`src/rtl/multicycle_controller.sv`:
```
// Multicycle MIPS-subset control FSM with memory-wait timeout.
// Define MC_CTRL_BNE_EN to decode bne (op 000101) as an inverted-zero branch.
module multicycle_controller #(
    parameter int ALUCTRL_W = 3,
    parameter int MAX_WAIT  = 15
) (
    input  logic                 clk,
    input  logic                 reset_n,
    input  logic [5:0]           op,
    input  logic [5:0]           funct,
    input  logic                 zero,
    input  logic                 mem_ready,
    output logic                 iord,
    output logic                 memwrite,
    output logic                 irwrite,
    output logic                 regdst,
    output logic                 memtoreg,
    output logic                 regwrite,
    output logic                 alusrca,
    output logic [1:0]           alusrcb,
    output logic [1:0]           pcsrc,
    output logic                 pcen,
    output logic [ALUCTRL_W-1:0] alucontrol,
    output logic                 mem_timeout,
    output logic                 illegal_op
);

    localparam int CNT_W = $clog2(MAX_WAIT + 1);

    localparam logic [5:0] OP_LW   = 6'b100011;
    localparam logic [5:0] OP_SW   = 6'b101011;
    localparam logic [5:0] OP_R    = 6'b000000;
    localparam logic [5:0] OP_BEQ  = 6'b000100;
    localparam logic [5:0] OP_ADDI = 6'b001000;
    localparam logic [5:0] OP_J    = 6'b000010;
`ifdef MC_CTRL_BNE_EN
    localparam logic [5:0] OP_BNE  = 6'b000101;
`endif

    localparam logic [2:0] ALU_ADD = 3'b010;
    localparam logic [2:0] ALU_SUB = 3'b110;
    localparam logic [2:0] ALU_AND = 3'b000;
    localparam logic [2:0] ALU_OR  = 3'b001;
    localparam logic [2:0] ALU_SLT = 3'b111;

    typedef enum logic [3:0] {
        S_FETCH,
        S_DECODE,
        S_MEMADR,
        S_MEMRD,
        S_MEMWB,
        S_MEMWR,
        S_RTYPEEX,
        S_RTYPEWB,
        S_BEQEX,
        S_ADDIEX,
        S_ADDIWB,
        S_JEX
    } state_t;

    state_t           r_state;
    state_t           w_state_nxt;
    logic [CNT_W-1:0] r_cnt;
    logic [CNT_W-1:0] w_cnt_nxt;

    logic       w_wait_st;
    logic       w_timeout;
    logic [2:0] w_falu;
    logic       w_fok;

    logic       w_iord;
    logic       w_memwrite;
    logic       w_irwrite;
    logic       w_regdst;
    logic       w_memtoreg;
    logic       w_regwrite;
    logic       w_alusrca;
    logic [1:0] w_alusrcb;
    logic [1:0] w_pcsrc;
    logic       w_pcen;
    logic [2:0] w_alu;
    logic       w_to;
    logic       w_ill;

    always_ff @(posedge clk or negedge reset_n) begin
        if (!reset_n) begin
            r_state <= S_FETCH;
            r_cnt   <= '0;
        end else begin
            r_state <= w_state_nxt;
            r_cnt   <= w_cnt_nxt;
        end
    end

    assign w_wait_st = (r_state == S_FETCH) || (r_state == S_MEMRD) ||
                       (r_state == S_MEMWR);
    assign w_timeout = w_wait_st && !mem_ready &&
                       (r_cnt == CNT_W'(MAX_WAIT));

    // Only a stalled wait state keeps counting; every exit clears it.
    assign w_cnt_nxt = (w_wait_st && !mem_ready && !w_timeout) ?
                       r_cnt + CNT_W'(1) : '0;

    always_comb begin
        w_falu = ALU_AND;
        w_fok  = 1'b1;
        unique case (funct)
            6'b100000: w_falu = ALU_ADD;
            6'b100010: w_falu = ALU_SUB;
            6'b100100: w_falu = ALU_AND;
            6'b100101: w_falu = ALU_OR;
            6'b101010: w_falu = ALU_SLT;
            default:   w_fok  = 1'b0;
        endcase
    end

    always_comb begin
        w_state_nxt = r_state;
        w_iord      = 1'b0;
        w_memwrite  = 1'b0;
        w_irwrite   = 1'b0;
        w_regdst    = 1'b0;
        w_memtoreg  = 1'b0;
        w_regwrite  = 1'b0;
        w_alusrca   = 1'b0;
        w_alusrcb   = 2'b00;
        w_pcsrc     = 2'b00;
        w_pcen      = 1'b0;
        w_alu       = ALU_AND;
        w_to        = 1'b0;
        w_ill       = 1'b0;
        unique case (r_state)
            S_FETCH: begin
                w_alusrcb = 2'b01;
                w_alu     = ALU_ADD;
                if (w_timeout) begin
                    w_to        = 1'b1;
                    w_state_nxt = S_FETCH;
                end else begin
                    w_irwrite = mem_ready;
                    w_pcen    = mem_ready;
                    if (mem_ready) w_state_nxt = S_DECODE;
                end
            end
            S_DECODE: begin
                w_alusrcb = 2'b11;
                w_alu     = ALU_ADD;
                unique case (op)
                    OP_LW, OP_SW: w_state_nxt = S_MEMADR;
                    OP_R: begin
                        if (w_fok) begin
                            w_state_nxt = S_RTYPEEX;
                        end else begin
                            w_ill       = 1'b1;
                            w_state_nxt = S_FETCH;
                        end
                    end
                    OP_BEQ:  w_state_nxt = S_BEQEX;
`ifdef MC_CTRL_BNE_EN
                    OP_BNE:  w_state_nxt = S_BEQEX;
`endif
                    OP_ADDI: w_state_nxt = S_ADDIEX;
                    OP_J:    w_state_nxt = S_JEX;
                    default: begin
                        w_ill       = 1'b1;
                        w_state_nxt = S_FETCH;
                    end
                endcase
            end
            S_MEMADR: begin
                w_alusrca = 1'b1;
                w_alusrcb = 2'b10;
                w_alu     = ALU_ADD;
                if (op == OP_SW) w_state_nxt = S_MEMWR;
                else if (op == OP_LW) w_state_nxt = S_MEMRD;
                else w_state_nxt = S_FETCH;
            end
            S_MEMRD: begin
                w_iord = 1'b1;
                if (w_timeout) begin
                    w_to        = 1'b1;
                    w_state_nxt = S_FETCH;
                end else if (mem_ready) begin
                    w_state_nxt = S_MEMWB;
                end
            end
            S_MEMWR: begin
                w_iord = 1'b1;
                if (w_timeout) begin
                    w_to        = 1'b1;
                    w_state_nxt = S_FETCH;
                end else begin
                    w_memwrite = 1'b1;
                    if (mem_ready) w_state_nxt = S_FETCH;
                end
            end
            S_MEMWB: begin
                w_memtoreg  = 1'b1;
                w_regwrite  = 1'b1;
                w_state_nxt = S_FETCH;
            end
            S_RTYPEEX: begin
                w_alusrca   = 1'b1;
                w_alu       = w_falu;
                w_state_nxt = S_RTYPEWB;
            end
            S_RTYPEWB: begin
                w_regdst    = 1'b1;
                w_regwrite  = 1'b1;
                w_state_nxt = S_FETCH;
            end
            S_BEQEX: begin
                w_alusrca   = 1'b1;
                w_alu       = ALU_SUB;
                w_pcsrc     = 2'b01;
                w_pcen      = zero;
`ifdef MC_CTRL_BNE_EN
                if (op == OP_BNE) w_pcen = ~zero;
`endif
                w_state_nxt = S_FETCH;
            end
            S_ADDIEX: begin
                w_alusrca   = 1'b1;
                w_alusrcb   = 2'b10;
                w_alu       = ALU_ADD;
                w_state_nxt = S_ADDIWB;
            end
            S_ADDIWB: begin
                w_regwrite  = 1'b1;
                w_state_nxt = S_FETCH;
            end
            S_JEX: begin
                w_pcsrc     = 2'b10;
                w_pcen      = 1'b1;
                w_state_nxt = S_FETCH;
            end
            default: w_state_nxt = S_FETCH;
        endcase
    end

    // Write strobes are gated by reset so they drop the instant it asserts.
    assign iord        = w_iord;
    assign memwrite    = w_memwrite & reset_n;
    assign irwrite     = w_irwrite & reset_n;
    assign regdst      = w_regdst;
    assign memtoreg    = w_memtoreg;
    assign regwrite    = w_regwrite & reset_n;
    assign alusrca     = w_alusrca;
    assign alusrcb     = w_alusrcb;
    assign pcsrc       = w_pcsrc;
    assign pcen        = w_pcen & reset_n;
    assign alucontrol  = ALUCTRL_W'(w_alu);
    assign mem_timeout = w_to & reset_n;
    assign illegal_op  = w_ill & reset_n;

endmodule

```
`config.mk`:
```
export PLATFORM = asap7
export DESIGN_NAME = multicycle_controller
export DESIGN_NICKNAME = d
export VERILOG_FILES = /design/src/rtl/multicycle_controller.sv
export SDC_FILE = /design/constraint.sdc
export NUM_CORES = 1
export LEC_CHECK = 0
export BUFFER_PORTS_ARGS = -buffer_cell BUFx2_ASAP7_75t_R
export CAP_MARGIN = 20
export CORE_MARGIN = 3
export CORE_UTILIZATION = 51
export CORNER = BC
export DETAILED_ROUTE_END_ITERATION = 10
export PLACE_DENSITY = 0.81
export SLEW_MARGIN = 0
export SYNTH_ARGS = -nofsm -noshare
export SYNTH_HDL_FRONTEND = slang
export SYNTH_SLANG_ARGS = --single-unit
export TNS_END_PERCENT = 20
```
`constraint.sdc`:
```
# times in ps, capacitances in fF
create_clock -name clk -period 230 [get_ports clk]
set_clock_uncertainty 10 [all_clocks]
set_input_delay 46 -clock clk [delete_from_list [all_inputs] [get_ports clk]]
set_output_delay 46 -clock clk [all_outputs]
set_load 2 [all_outputs]
```
==> metrics.md, run 1 <==
| Metric | Value |
|---|---|
| Register Area | `3.03 um^2` |
| IO buf count | `32` |
| CTS tree | `built` |
| Area of the multi-input gates | `8.40 um^2` |
| Power per cell area | `22400 mW/mm^2` |
| Synth Warn # | `1` |
| Fin crit period | `243 ps` |
| Fmax | `4.11 GHz` |
| Final WL | `352 um` |
| Complex-gate fraction of the synthesized area | `17.7%` |
| Clock root cell | `BUFx2` |
| Min-delay worst type | `primary input to asynchronous set/reset pin` |
| Ant. Diodes | `0` |
| Adder-Cell Fraction of Synth Area | `0%` |
| CP Max Fanout | `3` |
| Max-Slew Margin vs Limit | `85.9%` |
| Final hold violations | `0` |
| Leak | `11.9 nW` |
| HPWL reported at the end of detailed placement | `299 um` |
| Simple-Gate Fraction of Synth Area | `43.3%` |
| DR iter-0 viols | `13` |
| Reg clk slew, reported paths | `11 ps` |
| Worst r2r src | `r_state[0]$_DFFE_PN0P_` |
| TritonCTS Buffers | `3` |
| Worst Setup Path Type | `register to primary output` |
| CTS Buffer Depth | `2` |
| Sw Ratio | `40.1%` |
| Wire length per cell | `1.79 um` |
| Vias/cell | `6.12` |
| Fill cells | `128` |
| Drt pass-1 iters | `3` |
| Routed Antenna Nets | `0` |
| Fin nets | `181` |
| Switch Pwr | `0.000162 W` |
| Chip Height | `10.9 um` |
| Vias in the first global route | `1146` |
| Failing checks | `setup timing` |
| CP Launch Point | `r_state[0]$_DFFE_PN0P_` |
| Comb pwr share | `72.7%` |
| Tcrit/Tclk final | `106%` |
| Max-Cap Viols | `0` |
| Cell count after synthesis | `108` |
| Count of cell types in the netlist | `29` |
| Initial Utilization | `55.4%` |
| Setup ws final | `-13.2 ps` |
| Flop2flop setup slack | `26 ps` |
| Fin cells | `197` |
| WL M3 | `177 um` |
| Total gr overflow | `0` |
| H-tree depth | `1` |
| Critical Path AT | `187 ps` |
| Hold_buf cts | `0` |
| Final Max Tran Viols | `0` |
| Critical Path End Type | `primary output` |
| Share of cells above drive strength 1 | `49.1%` |
| Seq/Total Area, Yosys | `24.3%` |
| Seq cells post-synth | `8` |
| Clock Sinks | `8` |
| Syn Std Cell Area | `12.5 um^2` |
| Clk network pwr share | `8.5%` |
| Internal power | `0.000241 W` |
| Die area | `120 um^2` |
| Endpoints failing setup | `7` |
| Setup TNS | `-69.9 ps` |
| Setup crit start kind | `register` |
| Outcome | `complete, but fails checks` |
| DR WL M4 | `43 um` |
| Worst-Margin Slew | `45.2 ps` |
| Clock Latency Late Sink | `28 ps` |
| RSZ-0062 raised after global routing | `yes` |
| GP Congestion | `0.461` |
| Seq pwr share | `18.8%` |
| FP Rows | `17` |
| Peak supply drop | `11200 uV` |
| Cell count after placement | `189` |
| GRT Total Usage | `3.41%` |
| Largest net degree at the start of global routing | `15` |
| Core Box Area | `22.6 um^2` |
| Largest family of logic cells by synthesized area | `simple AND/OR/NAND/NOR gates` |
| First-pass GRT wire length | `531 um` |
| DRT M2 WL | `111 um` |
| Area Growth Syn to Fin | `43.9%` |
| XOR/XNOR Fraction of Synth Area | `5.25%` |
| DRC | `0` |
| Die Wd | `10.9 um` |
| Mean post-synth cell area | `0.116 um^2` |
| I/O pin cnt | `33` |
| Vias | `1206` |
| WP data required | `174 ps` |
layer usage:
layer	vias up	GRT usage, %	part of all wire [%]
M7	-	0	0
M4	17	2.10	12
M5	0	1.52	5.4
M6	0	0	0
M2	624	5.75	32
M1	487	-	-
M3	78	7.21	50
worst max-delay path, cell delays in order, from the launching register on:
cell         delay, ps
DFFASRHQNx1         50
BUFx6f              19
INVx3                6
AND3x1              17
OA211x2             21
BUFx3               14
AND3x1              17
BUFx3               14
power groups by stage:
stage | Clock [W] | Sequential (W) | Combinational, W
4_1_cts | 0.0000346 | 0.0000756 | 0.000288
3_3_place_gp | 0 | 0.0000748 | 0.000259
6_report | 0.0000341 | 0.0000758 | 0.000293
3_5_place_dp | 0 | 0.0000754 | 0.000261
2_1_floorplan | 0 | 0.0000733 | 0.000191
5_1_grt | 0.0000370 | 0.0000763 | 0.000305
cell families after synthesis:
kind of cell | count (synthesis)
simple gates | 55
buf+inv | 19
compound gates | 21
other cells | 1
xor+xnor | 4
flops | 8
synthesized netlist by cell type:
master       count  area, um^2
AND3x1          15        1.31
INVx1           13       0.569
AND2x2          10       0.875
AO21x1          10       0.875
DFFASRHQNx1      8        3.03
AND4x1           7       0.714
NAND2x1          4       0.350
NOR2x1           4       0.350
OA21x2           4       0.408
OR3x1            4       0.350
AND5x1           3       0.350
BUFx2            3       0.219
AO32x1           2       0.233
BUFx6f           2       0.292
OA211x2          2       0.233
OR2x2            2       0.175
OR4x1            2       0.204
XOR2x2           2       0.321
AND5x2           1       0.292
AO22x1           1       0.131
INVx2            1      0.0583
NAND3x1          1       0.160
NOR3x1           1       0.160
OA31x2           1       0.219
OAI21x1          1       0.117
OR5x1            1       0.117
TIEHIx1          1      0.0437
XNOR2x1          1       0.175
XNOR2x2          1       0.160
state kept, by name, summed over array words and instances, names as in the netlist:
register  flops
r_state       4
r_cnt         4
repair_timing:
item                       in CTS  in global routing
pin swaps                       9                  2
setup buffers                   5                  0
setup endpoints to repair       8                 10
resized for setup              11                  4
final cells by class:
type / instances / area share (%)
timing repair buffer: 50 / 24.0
sequential: 8 / 16.9
clock buffer: 3 / 1.22
tie: 8 / 1.95
tap: 34 / 5.52
multi-input combinational: 80 / 46.7
inverter: 14 / 3.73
cell usage in the layout, fill, tap and decap left out:
| cell type | n |
|---|---|
| AND2x2 | 10 |
| AND3x1 | 14 |
| AND3x4 | 1 |
| AND4x1 | 7 |
| AND5x1 | 3 |
| AND5x2 | 1 |
| AO21x1 | 10 |
| AO22x1 | 1 |
| AO32x1 | 2 |
| BUFx2 | 29 |
| BUFx3 | 18 |
| BUFx4f | 1 |
| BUFx6f | 5 |
| DFFASRHQNx1 | 8 |
| INVx1 | 11 |
| INVx2 | 2 |
| INVx3 | 1 |
| NAND2x1 | 4 |
| NAND3x1 | 1 |
| NOR2x1 | 4 |
| NOR3x1 | 1 |
| OA211x2 | 2 |
| OA21x2 | 4 |
| OA31x2 | 1 |
| OAI21x1 | 1 |
| OR2x2 | 2 |
| OR3x1 | 4 |
| OR4x1 | 2 |
| OR5x1 | 1 |
| TIEHIx1 | 8 |
| XNOR2x1 | 1 |
| XNOR2x2 | 1 |
| XOR2x2 | 2 |
worst paths after layout:
path	to	depth (start not counted)
worst max-delay path	mem_timeout	7
worst max register to register	r_state[1]$_DFFE_PN0P_	8
min in group clk	r_cnt[2]$_DFF_PN0_	2
max in group asynchronous	r_state[3]$_DFFE_PN0P_	1
worst min register to register	r_cnt[2]$_DFF_PN0_	2
worst min-delay path	r_state[0]$_DFFE_PN0P_	1
per-stage QoR:
step,setup slack (ps),power [W],util (%),hold slack (ps),area [um^2]
final,-13.2,0.000402,79.7,11.0,18.0
after global routing,-18.3,0.000418,79.7,10.6,18.0
after CTS,-13.3,0.000398,78.7,10.9,17.8
after detailed placement,-1.94,0.000337,74.8,38.5,16.9
after global placement,0.713,0.000334,74.8,38.4,16.9
after floorplan,6.11,0.000264,-,19.1,12.8
(Power assumes the default switching activity.)
==> run 2: changes to the inputs <==
==> constraint.sdc (replaced) <==
# times in ps, capacitances in fF
create_clock -name clk -period 230 [get_ports clk]
set_clock_uncertainty 10 [all_clocks]
set_input_delay 11.5 -clock clk [delete_from_list [all_inputs] [get_ports clk]]
set_output_delay 11.5 -clock clk [all_outputs]
set_load 2 [all_outputs]
==> run 2 against run 1 <==
Net effect:
- the run now ends clean
- clock power barely moved
- cell count fell by 5.6%
- fmax rose by 7.3%
- hold slack got worse by 6.8 ps
- count of clock-buffer cells in the layout did not move
- cell area fell by 7.9%
- global-route usage fell by 0.079 points
- setup slack improved by 16 ps
- highest routed layer unchanged
- utilization fell by 6.3 points
- flip-flop and latch count did not move
- first-iteration DRC count fell by 38%
- largest power group unchanged
- critical path depth fell by 1
==> metrics.md, run 2 (synthesized netlist as in run 1, its figures left out) <==
| Metric | Value |
|---|---|
| Worst reg2reg endpoint | `r_state[1]$_DFFE_PN0P_` |
| Clock root cell | `BUFx2` |
| Pre-CTS setup slack | `31.5 ps (+33.4 ps)` |
| Setup crit start kind | `register` |
| Chip Height | `10.9 um (unchanged)` |
| Fin crit period | `227 ps (-16.5 ps)` |
| Routed Antenna Nets | `0 (unchanged)` |
| Final hold violations | `0 (unchanged)` |
| Clock Sinks | `8 (unchanged)` |
| DRC | `0 (unchanged)` |
| Clock Latency Late Sink | `27 ps (about the same)` |
| Vias in the first global route | `1097 (-4.3%)` |
| HPWL reported at the end of detailed placement | `282 um (-5.7%)` |
| Drt pass-1 iters | `4 (+1)` |
| Fill cells | `133 (+3.9%)` |
| Sw Ratio | `42.9% (+2.7 points)` |
| Share of cells above drive strength 1 | `44.1% (-5.0 points)` |
| RSZ-0062 raised after global routing | `yes` |
| Outcome | `finished, final reports clean` |
| Max-Cap Viols | `0 (unchanged)` |
| Power per cell area | `21200 mW/mm^2 (-5.1%)` |
| Seq pwr share | `21.2% (+2.4 points)` |
| H-tree depth | `1 (unchanged)` |
| Final WL | `342 um (-2.8%)` |
| Reg clk slew, reported paths | `11 ps (about the same)` |
| Setup TNS | `0 ps (+69.9 ps)` |
| Total gr overflow | `0 (unchanged)` |
| Final Max Tran Viols | `0 (unchanged)` |
| Biggest regs | `r_cnt x4, r_state x4` |
| Vias/cell | `6.38 (+4.2%)` |
| FP Rows | `17 (unchanged)` |
| TritonCTS Buffers | `3 (unchanged)` |
| Fin nets | `170 (-6.1%)` |
| DR iter-0 viols | `8 (-5)` |
| CTS Buffer Depth | `2 (unchanged)` |
| Vias | `1186 (-1.7%)` |
| Fmax | `4.41 GHz (+7.3%)` |
| First-pass GRT wire length | `521 um (-1.9%)` |
| Commonest non-fill, non-tap cell in the layout | `BUFx2` |
| Ant. Diodes | `0 (unchanged)` |
| Critical Path End Type | `primary output` |
| Internal power | `0.000201 W (-17%)` |
| Comb pwr share | `69.0% (-3.7 points)` |
| Endpoints failing setup | `0 (-7)` |
| Worst Setup Path Type | `register to primary output` |
| Die area | `120 um^2 (unchanged)` |
| Switch Pwr | `0.000151 W (-6.7%)` |
| Largest net degree at the start of global routing | `16 (+1)` |
| Initial Utilization | `55.4% (unchanged)` |
| Peak supply drop | `9040 uV (-19%)` |
| GP Congestion | `0.489 (+6.1%)` |
| Pwr Total | `0.000352 W (-13%)` |
| Setup ws final | `3.28 ps (+16.5 ps)` |
| WP data required | `209 ps (+35 ps)` |
| Clk network pwr share | `9.7% (+1.2 points)` |
| Flop2flop setup slack | `33 ps (+7 ps)` |
| Die Wd | `10.9 um (unchanged)` |
| R2R depth | `6 (-2)` |
| Wire length per cell | `1.84 um (+2.9%)` |
| Max-Slew Margin vs Limit | `89.1% (+3.2 points)` |
| IO buf count | `32 (unchanged)` |
| Critical Path AT | `205 ps (+18 ps)` |
| Tcrit/Tclk final | `98.6% (-7.2 points)` |
| Leak | `10.2 nW (-14%)` |
| GRT Total Usage | `3.33% (-0.079 points)` |
| Commonest non-fill, non-tap cells in the layout | `37 x BUFx2, 14 x AND3x1, 13 x INVx1` |
| Worst-Margin Slew | `34.8 ps (-10.3 ps)` |
| Area Growth Syn to Fin | `32.4%` |
| Min-delay worst type | `primary input to asynchronous set/reset pin` |
| CP Max Fanout | `15 (+12)` |
| I/O pin cnt | `33 (unchanged)` |
| CTS tree | `built` |
| Finished Core Util | `73.4% (-6.3 points)` |
| Worst r2r src | `r_state[0]$_DFFE_PN0P_` |
| Core Box Area | `22.6 um^2 (unchanged)` |
## run 2: changes by cell type in the layout (fill, tap and decap cells not counted)
cell,before,now
INVx3,1,0
BUFx4f,1,0
AND3x2,0,1
INVx2,2,1
AND3x4,1,0
BUFx3,18,3
BUFx2,29,37
INVx1,11,13
BUFx6f,5,2
## run 2: final cells by class
| cell class | instances | area, um^2 | share of cell area, % |
|---|---|---|---|
| tap | 34 | 0.991 | 5.99 |
| sequential | 8 | 3.03 | 18.3 |
| inverter | 14 | 0.627 | 3.79 |
| multi-input combinational | 80 | 8.30 | 50.1 |
| timing repair buffer | 39 | 3.03 | 18.3 |
| tie | 8 | 0.350 | 2.11 |
| clock buffer | 3 | 0.219 | 1.32 |
## run 2: layer usage
layer / global-route usage (%) / up-vias / wire (um)
M1: - / 466 / -
M4: 2.07 / 17 / 44
M5: 2.09 / 0 / 28
M7: 0 / - / 0
M2: 6.43 / 632 / 117
M6: 0 / 0 / 0
M3: 5.87 / 71 / 151
## run 2: how the worst max path moves through the flow
stage	start	end	slack, ps	depth (start not counted)
4_1_cts	r_state[2]$_DFFE_PN0P_	memwrite	0.04	6
3_3_place_gp	r_state[2]$_DFFE_PN0P_	memwrite	32	6
6_report	r_state[2]$_DFFE_PN0P_	memwrite	3	6
5_1_grt	r_state[2]$_DFFE_PN0P_	memwrite	-0.4	6
2_1_floorplan	r_state[2]$_DFFE_PN0P_	memwrite	41	6
3_5_place_dp	r_state[2]$_DFFE_PN0P_	memwrite	31	6
## run 2: timing repair
item	CTS	global route
hold buffers	2	0
hold endpoints to repair	8	0
endpoints found under the setup margin	0	3
gates resized for setup	0	3
setup buffers	0	1
## run 2: through the flow
| stage | cell area [um^2] | cells | hold WS, ps |
|---|---|---|---|
| final | 16.5 | 186 | 4.14 |
| after detailed placement | 16.0 | 180 | 6.56 |
| after global routing | 16.5 | 186 | 5.00 |
| after global placement | 16.0 | 180 | 6.44 |
| after floorplan | 12.8 | 115 | -15.4 |
| after CTS | 16.3 | 185 | 3.72 |
## run 2: power by group through the flow
stage	Combinational [W]	Clock [W]	Sequential (W)
after floorplan	0.000191	0	0.0000733
after global placement	0.000237	0	0.0000755
after detailed placement	0.000237	0	0.0000760
after CTS	0.000238	0.0000345	0.0000751
after global routing	0.000252	0.0000368	0.0000759
final	0.000243	0.0000342	0.0000746
## run 2: critical path: stages (launching register included)
cell         delay [ps]
DFFASRHQNx1          50
BUFx6f               22
AND3x1               14
OA211x2              29
NAND2x1              15
AND5x2               30
BUFx2                16
==> run 3: changes to the inputs <==
Settings changed: CELL_PAD_IN_SITES_DETAIL_PLACEMENT from default to 1, CELL_PAD_IN_SITES_GLOBAL_PLACEMENT from default to 1, CORE_ASPECT_RATIO from default to 2, CORE_UTILIZATION 51 to 35, PLACE_DENSITY 0.81 to default, PLACE_DENSITY_LB_ADDON from default to 0.1.
==> run 3 against run 2 <==
Net effect:
- critical path depth up 1
- critical path type unchanged
- critical endpoint unchanged
- cell area up 6.3%
- flip-flop and latch count did not move
- clock power grew 3%
- combinational power is 5% higher
==> metrics.md, run 3 (synthesized netlist as in run 1, its figures left out) <==
| Metric | Value |
|---|---|
| Tcrit/Tclk final | `96.5% (-2.1 points)` |
| Final hold violations | `0 (unchanged)` |
| DR WL M4 | `59 um (+34%)` |
| Pre-CTS setup slack | `26.0 ps (-5.46 ps)` |
| Initial Utilization | `37.1% (-18 points)` |
| Worst-Margin Slew | `42.5 ps (+7.67 ps)` |
| Die Wd | `10.2 um (-6.6%)` |
| Vias/cell | `5.38 (-16%)` |
| CP Max Fanout | `2 (-13)` |
| Routed Antenna Nets | `0 (unchanged)` |
| RSZ-0062 raised after global routing | `no` |
| Clk network pwr share | `9.6% (about the same)` |
| Internal power | `0.000210 W (+4.6%)` |
| Fill cells | `289 (+120%)` |
| Outcome | `finished, final reports clean` |
| CTS tree | `built` |
| GRT Total Usage | `3.34% (about the same)` |
| Ant. Diodes | `0 (unchanged)` |
| Leak | `10.3 nW (+1.2%)` |
| CP Launch Point | `r_state[0]$_DFFE_PN0P_` |
| Design Area, Final | `17.6 um^2 (+6.3%)` |
| Core Box Area | `33.7 um^2 (+49%)` |
| CP peak stage delay | `45 ps (-5 ps)` |
| Max-Cap Viols | `0 (unchanged)` |
| Fin crit period | `222 ps (-4.82 ps)` |
| Biggest regs | `r_cnt x4, r_state x4` |
| H-tree depth | `1 (unchanged)` |
| Reg clk slew, reported paths | `11 ps (about the same)` |
| Sw Ratio | `42.6% (-0.24 points)` |
| Cell Area, Placed | `16.8 um^2 (+5.3%)` |
| WL M3 | `218 um (+44%)` |
| WP data required | `209 ps (about the same)` |
| Comb pwr share | `70.0% (+1.0 points)` |
| Largest net degree at the start of global routing | `16 (unchanged)` |
| Fmax | `4.51 GHz (+2.2%)` |
| Clock Latency Late Sink | `28 ps (about the same)` |
| Vias | `1162 (-2.0%)` |
| IO buf count | `32 (unchanged)` |
| Total gr overflow | `0 (unchanged)` |
| DRC | `0 (unchanged)` |
| CP max-delay cell | `DFFASRHQNx1` |
| Area Growth Syn to Fin | `40.7%` |
| I/O pin cnt | `33 (unchanged)` |
| Worst r2r src | `r_state[0]$_DFFE_PN0P_` |
| FP Rows | `30 (+13)` |
| CTS Buffer Depth | `2 (unchanged)` |
| DR iter-0 viols | `10 (+2)` |
| Critical-path cell list | `BUFx3 -> XNOR2x1 -> AND2x2 -> OA211x2 -> NAND2x1 -> AND5x2 -> BUFx2` |
| TritonCTS Buffers | `3 (unchanged)` |
| Max-Slew Margin vs Limit | `86.7% (-2.4 points)` |
| Peak supply drop | `5740 uV (-37%)` |
| Die area | `148 um^2 (+23%)` |
| Critical Path AT | `200 ps (-5 ps)` |
| Vias in the first global route | `1232 (+12%)` |
| Final Max Tran Viols | `0 (unchanged)` |
| HPWL reported at the end of detailed placement | `340 um (+21%)` |
| Clock Sinks | `8 (unchanged)` |
| DRT M2 WL | `93 um (-21%)` |
| Endpoints failing setup | `0 (unchanged)` |
| Commonest non-fill, non-tap cell in the layout | `BUFx2` |
| Critical Path End Type | `primary output` |
| Register Area | `3.03 um^2 (unchanged)` |
| GP Congestion | `0.524 (+7.1%)` |
| Clock root cell | `BUFx2` |
| Drt pass-1 iters | `2 (-2)` |
| Power per cell area | `20800 mW/mm^2 (-2.0%)` |
| Seq pwr share | `20.4% (-0.8 points)` |
| Area of the multi-input gates | `8.30 um^2 (unchanged)` |
| Fin nets | `174 (+2.4%)` |
| Wire length per cell | `1.83 um (-0.29%)` |
| Switch Pwr | `0.000156 W (+3.6%)` |
| Setup TNS | `0 ps (unchanged)` |
| Setup crit start kind | `register` |
| Share of cells above drive strength 1 | `46.2% (+2.1 points)` |
| Commonest non-fill, non-tap cells in the layout | `37 x BUFx2, 14 x AND3x1, 12 x INVx1` |
| Chip Height | `14.4 um (+32%)` |
| Worst Setup Path Type | `register to primary output` |
| Min-delay worst type | `primary input to asynchronous set/reset pin` |
| Setup ws final | `8.10 ps (+4.82 ps)` |
| First-pass GRT wire length | `607 um (+17%)` |
| Final WL | `396 um (+16%)` |
run 3: cell types whose count changed in the layout (fill, tap and decap cells not counted), sizes merged:
cell  delta
BUF      +4
run 3: final cells by class:
cell class / count / area share [%]
sequential: 8 / 17.2
tap: 60 / 9.95
tie: 8 / 1.99
clock buffer: 3 / 1.24
timing repair buffer: 43 / 18.7
inverter: 14 / 3.65
multi-input combinational: 80 / 47.2
run 3: path summary, 6_finish.rpt:
path | end | slack [ps] | cells past startpoint
setup / recovery | memwrite | 8 | 7
hold / removal | r_cnt[3]$_DFF_PN0_ | 4 | 3
setup reg to reg | r_state[1]$_DFFE_PN0P_ | 21 | 8
hold reg to reg | r_cnt[2]$_DFF_PN0_ | 38 | 2
max in group asynchronous | r_cnt[0]$_DFF_PN0_ | 192 | 3
min in group clk | r_state[3]$_DFFE_PN0P_ | 7 | 4
run 3: layer usage:
metal  global-route usage, %  part of all wire (%)
M7                         0                     0
M5                      1.92                   6.1
M2                      3.87                    23
M4                      2.60                    15
M3                      7.78                    55
M6                         0                     0
run 3: worst max-delay path: cells and delay by family (launching register included):
kind            cells  cell delay (ps)
simple gates        3               55
flops               1               45
buf+inv             2               35
compound gates      1               23
xor+xnor            1               14
run 3: timing repair:
| action | in CTS | in global routing |
|---|---|---|
| pin swaps | 1 | 0 |
| setup endpoints to repair | 3 | 2 |
| setup buffers | 3 | 1 |
| hold buffers | 2 | 0 |
| hold endpoints to repair | 8 | 0 |
| gates resized for setup | 2 | 1 |
run 3: power groups by stage:
| stage | logic [W] | registers [W] | clock network (W) |
|---|---|---|---|
| global route | 0.000270 | 0.0000764 | 0.0000376 |
| floorplan | 0.000191 | 0.0000733 | 0 |
| global placement | 0.000235 | 0.0000779 | 0 |
| detailed placement | 0.000235 | 0.0000786 | 0 |
| CTS | 0.000252 | 0.0000771 | 0.0000360 |
| finish | 0.000256 | 0.0000747 | 0.0000353 |
run 3: per-stage QoR:
stage / utilization [%] / hold WS (ps) / cells / power [W]
after detailed placement: 49.9 / 5.91 / 207 / 0.000313
after global routing: 52.2 / 4.67 / 216 / 0.000384
after CTS: 51.9 / 3.30 / 215 / 0.000365
final: 52.2 / 3.52 / 216 / 0.000366
after floorplan: - / -15.4 / 115 / 0.000264
after global placement: 49.9 / 6.01 / 207 / 0.000313
